==> src/rtl/segment_scan_controller.sv <==
// Two-digit seven-segment scan controller with frame-aligned shadow digit updates.
// Define SEG_GHOST_BLANK_EN to insert all-off blanking gaps after each digit.
module segment_scan_controller #(
  parameter int DWELL_CYCLES = 100000,
  parameter int BLANK_CYCLES = 1000
) (
  input  logic       clock,
  input  logic       reset,
  input  logic       enable,
  input  logic [3:0] right_digit,
  input  logic [3:0] left_digit,
  input  logic       upd_valid,
  output logic       upd_ready,
  output logic       a0,
  output logic       a1,
  output logic [6:0] cathode,
  output logic       frame_tick
);

  localparam int MAXC = (DWELL_CYCLES > BLANK_CYCLES) ? DWELL_CYCLES : BLANK_CYCLES;
  localparam int CW   = (MAXC > 1) ? $clog2(MAXC) : 1;

  localparam logic [2:0] IDLE    = 3'd0;
  localparam logic [2:0] DRIVE_R = 3'd1;
  localparam logic [2:0] DRIVE_L = 3'd3;
`ifdef SEG_GHOST_BLANK_EN
  localparam logic [2:0] BLANK_R = 3'd2;
  localparam logic [2:0] BLANK_L = 3'd4;
`endif

  logic [2:0]    state, nstate;
  logic [CW-1:0] cnt;
  logic [3:0]    rsh, lsh, nr, nl;
  logic          dwell_end, frame_end, xfer;

  function automatic logic [6:0] seg7(input logic [3:0] v);
    case (v)
      4'h0: seg7 = 7'b0000001;
      4'h1: seg7 = 7'b1001111;
      4'h2: seg7 = 7'b0010010;
      4'h3: seg7 = 7'b0000110;
      4'h4: seg7 = 7'b1001100;
      4'h5: seg7 = 7'b0100100;
      4'h6: seg7 = 7'b0100000;
      4'h7: seg7 = 7'b0001111;
      4'h8: seg7 = 7'b0000000;
      4'h9: seg7 = 7'b0000100;
      4'hA: seg7 = 7'b0001000;
      4'hB: seg7 = 7'b1100000;
      4'hC: seg7 = 7'b0110001;
      4'hD: seg7 = 7'b1000010;
      4'hE: seg7 = 7'b0110000;
      default: seg7 = 7'b0111000;
    endcase
  endfunction

  assign dwell_end = (cnt == CW'(DWELL_CYCLES - 1));

`ifdef SEG_GHOST_BLANK_EN
  logic blank_end;
  assign blank_end = (cnt == CW'(BLANK_CYCLES - 1));
  assign frame_end = (state == BLANK_L) && blank_end;
`else
  assign frame_end = (state == DRIVE_L) && dwell_end;
`endif

  assign upd_ready = (state == IDLE) || frame_end;
  assign xfer      = upd_valid && upd_ready;
  // new digits must reach the registered cathode on the very edge they are captured
  assign nr        = xfer ? right_digit : rsh;
  assign nl        = xfer ? left_digit  : lsh;

  always_comb begin
    nstate = state;
    case (state)
      IDLE:    nstate = DRIVE_R;
`ifdef SEG_GHOST_BLANK_EN
      DRIVE_R: if (dwell_end) nstate = BLANK_R;
      BLANK_R: if (blank_end) nstate = DRIVE_L;
      DRIVE_L: if (dwell_end) nstate = BLANK_L;
      BLANK_L: if (blank_end) nstate = DRIVE_R;
`else
      DRIVE_R: if (dwell_end) nstate = DRIVE_L;
      DRIVE_L: if (dwell_end) nstate = DRIVE_R;
`endif
      default: nstate = IDLE;
    endcase
    if (!enable) nstate = IDLE;
  end

  always_ff @(posedge clock or posedge reset) begin
    if (reset) begin
      state      <= IDLE;
      cnt        <= '0;
      rsh        <= '0;
      lsh        <= '0;
      a0         <= 1'b1;
      a1         <= 1'b1;
      cathode    <= 7'h7F;
      frame_tick <= 1'b0;
    end else begin
      state <= nstate;
      cnt   <= (nstate != state || nstate == IDLE) ? '0 : cnt + CW'(1);
      if (xfer) begin
        rsh <= right_digit;
        lsh <= left_digit;
      end
      a0 <= (nstate != DRIVE_R);
      a1 <= (nstate != DRIVE_L);
      if (nstate == DRIVE_R)      cathode <= seg7(nr);
      else if (nstate == DRIVE_L) cathode <= seg7(nl);
      else                        cathode <= 7'h7F;
      // wrap into DRIVE_R marks a frame boundary; start-up from IDLE does not
      frame_tick <= (nstate == DRIVE_R) && (state != DRIVE_R) && (state != IDLE);
    end
  end

endmodule

==> config.mk <==
export PLATFORM = asap7
export DESIGN_NAME = segment_scan_controller
export DESIGN_NICKNAME = d
export VERILOG_FILES = /design/src/rtl/segment_scan_controller.sv
export SDC_FILE = /design/constraint.sdc
export NUM_CORES = 1
export LEC_CHECK = 0
export BUFFER_PORTS_ARGS = -buffer_cell BUFx2_ASAP7_75t_R
export CORE_ASPECT_RATIO = 1.2
export CORE_UTILIZATION = 49
export CORNER = BC
export CTS_BUF_LIST = BUFx16f_ASAP7_75t_R
export DETAILED_ROUTE_END_ITERATION = 7
export GPL_ROUTABILITY_DRIVEN = 0
export PLACE_DENSITY = 0.68
export SYNTH_ARGS = -nofsm -noshare
export SYNTH_HDL_FRONTEND = slang
export SYNTH_SLANG_ARGS = --single-unit
==> constraint.sdc <==
# times in ps, capacitances in fF
create_clock -name clock -period 820 [get_ports clock]
set_input_delay 246 -clock clock [delete_from_list [all_inputs] [get_ports clock]]
set_output_delay 246 -clock clock [all_outputs]
set_load 0.5 [all_outputs]
==> summary.txt <==
Setup path
  – CP Class: reg -> out
  – CP Max Fanout: 17
  – Critical path data arrival time: 230 ps
  – CP Launch Type: register
  – Critical Path RT: 574 ps
  – Critical path endpoint category: output pin
  – Worst reg2reg path startpoint: cnt[0]
  – Crit path launch: cnt[15]

Route
  – WL final: 598 um
  – Vias/cell: 6.25
  – Routed Antenna Nets: 0
  – M3 wire length: 342 um
  – M2 Wirelength: 203 um
  – DRC Markers: 0
  – Drt wl/cell: between 1.5 and 2 um
  – Initial DRC Count: 84
  – Vias: 2,311
  – Pre-antenna DRT Iters: 3
  – DR WL M4: 32 um

Synth
  – Synth Flop Type: DFFASRHQNx1
  – Share of the synthesized area in the top cell type: 0.415
  – Syn Inst Count: 246
  – Area of the mapped netlist: between 30 and 40 um2
  – Ys async rst share: 1.00
  – Synth cell types: 41
  – Yosys warns: 1
  – Area leader, netlist: DFFASRHQNx1
  – Avg Inst Size Synth: 0.137 um2
  – Synth area leaders: DFFASRHQNx1 (42%), AND3x1 (6.2%), OA211x2 (4.8%)
  – Yosys reg bits: 37
  – Sequential fraction of the synthesis area: 0.415

CTS
  – Clock latency on the worst-skew pair: 31 ps
  – CTS sink count: 37
  – Hold buffer count at cts: 0
  – CTS resizes: 0
  – TritonCTS clock tree: built
  – H-tree Lvls: 2
  – Clock Tree Root: BUFx16f
  – Postcts setup bufs: 0
  – Clock Tree Buf Depth: 2
  – Reg clk slew, reported paths: 8 ps
  – Clock buffer count from CTS: 5

Power
  – Gate power share: 0.234
  – Worst vdd ir: approximately 1400 uV
  – Psw: 53.8 uW
  – Internal Dissipation: 130 uW
  – Pwr dens: about 4600 nW/um2
  – Leakage: 0.0197 uW
  – Clock network fraction of total power: 0.466
  – Sequential share of power: 0.301
  – Switching Fraction: 0.293

STA
  – Final min period: 476 ps
  – Setup violators final: 0
  – RSZ-0062 raised after global routing: false
  – Final Hold Viols: 0
  – Max-slew headroom: 0.216
  – Final WS setup: 344 ps
  – TNS Setup: 0 ps
  – Worst Tran Pin Value: 251 ps
  – Period utilization: 0.581
  – Pins Over Slew Limit: 0
  – Max frequency: between 2000 and 2500 MHz
  – Final setup skew: roughly 1.9 ps

Final layout
  – Share of cells above drive strength 1: 0.362
  – Synthesis-to-finish area growth: 17.2%
  – Fillcell total: 393
  – FF/Latch Area: 14.0 um2
  – Diodes inserted: 0
  – Core Util, Final: 0.592
  – Final nets: 315
  – Area of the multi-input gates: approximately 17 um2

GRT
  – GR Overflow Total: 0
  – Number of global-route vias before repair: 2,294
  – First-pass GRT wire length: around 1.0 mm
  – Pin count of the biggest net entering global routing: 38
  – Global-route usage over all layers: 0.0739

Hold path
  – Type of the worst min-delay path: reg -> reg
  – HP Start: cnt[12]

Run
  – Maxcap violations: 0

Placed design
  – Port-buffer cells: 22
  – Setup WS pre-CTS: 340 ps
  – Post-DP HPWL: 451 um

Run status
  – Outcome: finished clean

Floorplanning
  – Initial Util: 0.505
  – Top Ports: 23
  – Core ar.: 66.9 um2
  – Die width: 9.58 um
  – Die Ht: ~11 um
  – Die ar.: 106 um2
  – Row cnt: 33
## layout by cell type, fill, tap and decap left out, types with 4 or more instances in the layout
cell type    count
AND2x2          12
AND3x1          24
AND4x1           5
AO21x1          12
AO21x2           6
BUFx16f          5
BUFx2           22
DFFASRHQNx1     37
INVx1           34
INVx3            4
NAND2x1         14
NOR2x1           6
OA211x2         14
OA21x2          14
OAI21x1          5
OR2x2            7
OR3x1            6
OR4x1            5
OR5x1            4
TIEHIx1         37
## power by group through the flow
| stage | combinational, uW | clock, uW | sequential (uW) |
|---|---|---|---|
| global placement | 42.7 | 0 | 56.0 |
| CTS | 42.9 | 86.5 | 55.3 |
| finish | 42.9 | 85.6 | 55.2 |
| global route | 44.9 | 88.2 | 55.4 |
| detailed placement | 42.7 | 0 | 56.0 |
| floorplan | 38.4 | 0 | 55.5 |
## stage by stage
stage	total power, uW	cells	hold slack (ps)	cell area (um2)
floorplan	93.9	282	48.8	35.3
global placement	98.8	362	50.5	37.8
detailed placement	98.8	362	50.7	37.8
CTS	185	370	50.9	39.6
global route	189	370	52.9	39.6
finish	184	370	51.2	39.6
## Yosys cell counts (4+ instances only)
master	n
NOR2x1	6
OR2x2	7
AND4x1	5
NAND2x1	14
AND3x1	24
INVx1	33
DFFASRHQNx1	37
OA211x2	14
BUFx6f	4
AND2x2	12
OR3x1	6
OA21x2	14
AO21x1	12
OR4x1	5
OR5x1	4
AO21x2	6
OAI21x1	5
## cells by family after synthesis
logic type	synth area share
other cells	0.00130
fa+ha+maj	0.00389
xor+xnor	0.0190
compound gates	0.191
flops	0.415
buf+inv	0.0924
simple gates	0.277
## cell type report
cell class	instances	share of cell area
Clock buffer	5	0.0405
Timing Repair Buffer	22	0.0405
Tie cell	37	0.0409
Tap cell	66	0.0486
Multi-Input combinational cell	160	0.419
Inverter	40	0.0519
Sequential cell	37	0.354
Clock inverter	3	0.00442
## routing by layer
metal,GRT usage,part of all wire,vias to the layer above
M4,0.0182,0.054,24
M1,-,-,925
M2,0.142,0.34,1267
M7,0,0,-
M3,0.171,0.57,95
M6,0,0,0
M5,0.0234,0.035,0
## final timing paths
path	depth (start not counted)	end	slack [ps]
setup reg to reg	8	cathode[5]	492
hold / removal	2	cnt[12]	51
setup / recovery	7	upd_ready	344
hold reg to reg	2	cnt[12]	51
max in group asynchronous	2	cathode[6]	457
min in group asynchronous	2	cnt[15]	275
## critical path: stages, from the launching register on
cell	delay [ps]
DFFASRHQNx1	47
INVx1	15
AND4x2	30
NAND3x1	33
OR4x2	40
INVx1	7
OR2x2	13
BUFx2	12
## flip-flops by register name (all words and copies together) (netlist names)
register,flops
state,2
rsh,4
cnt,17
a0,1
lsh,4
frame_tick,1
cathode,7
a1,1
Power figures use the tool's default switching activity.
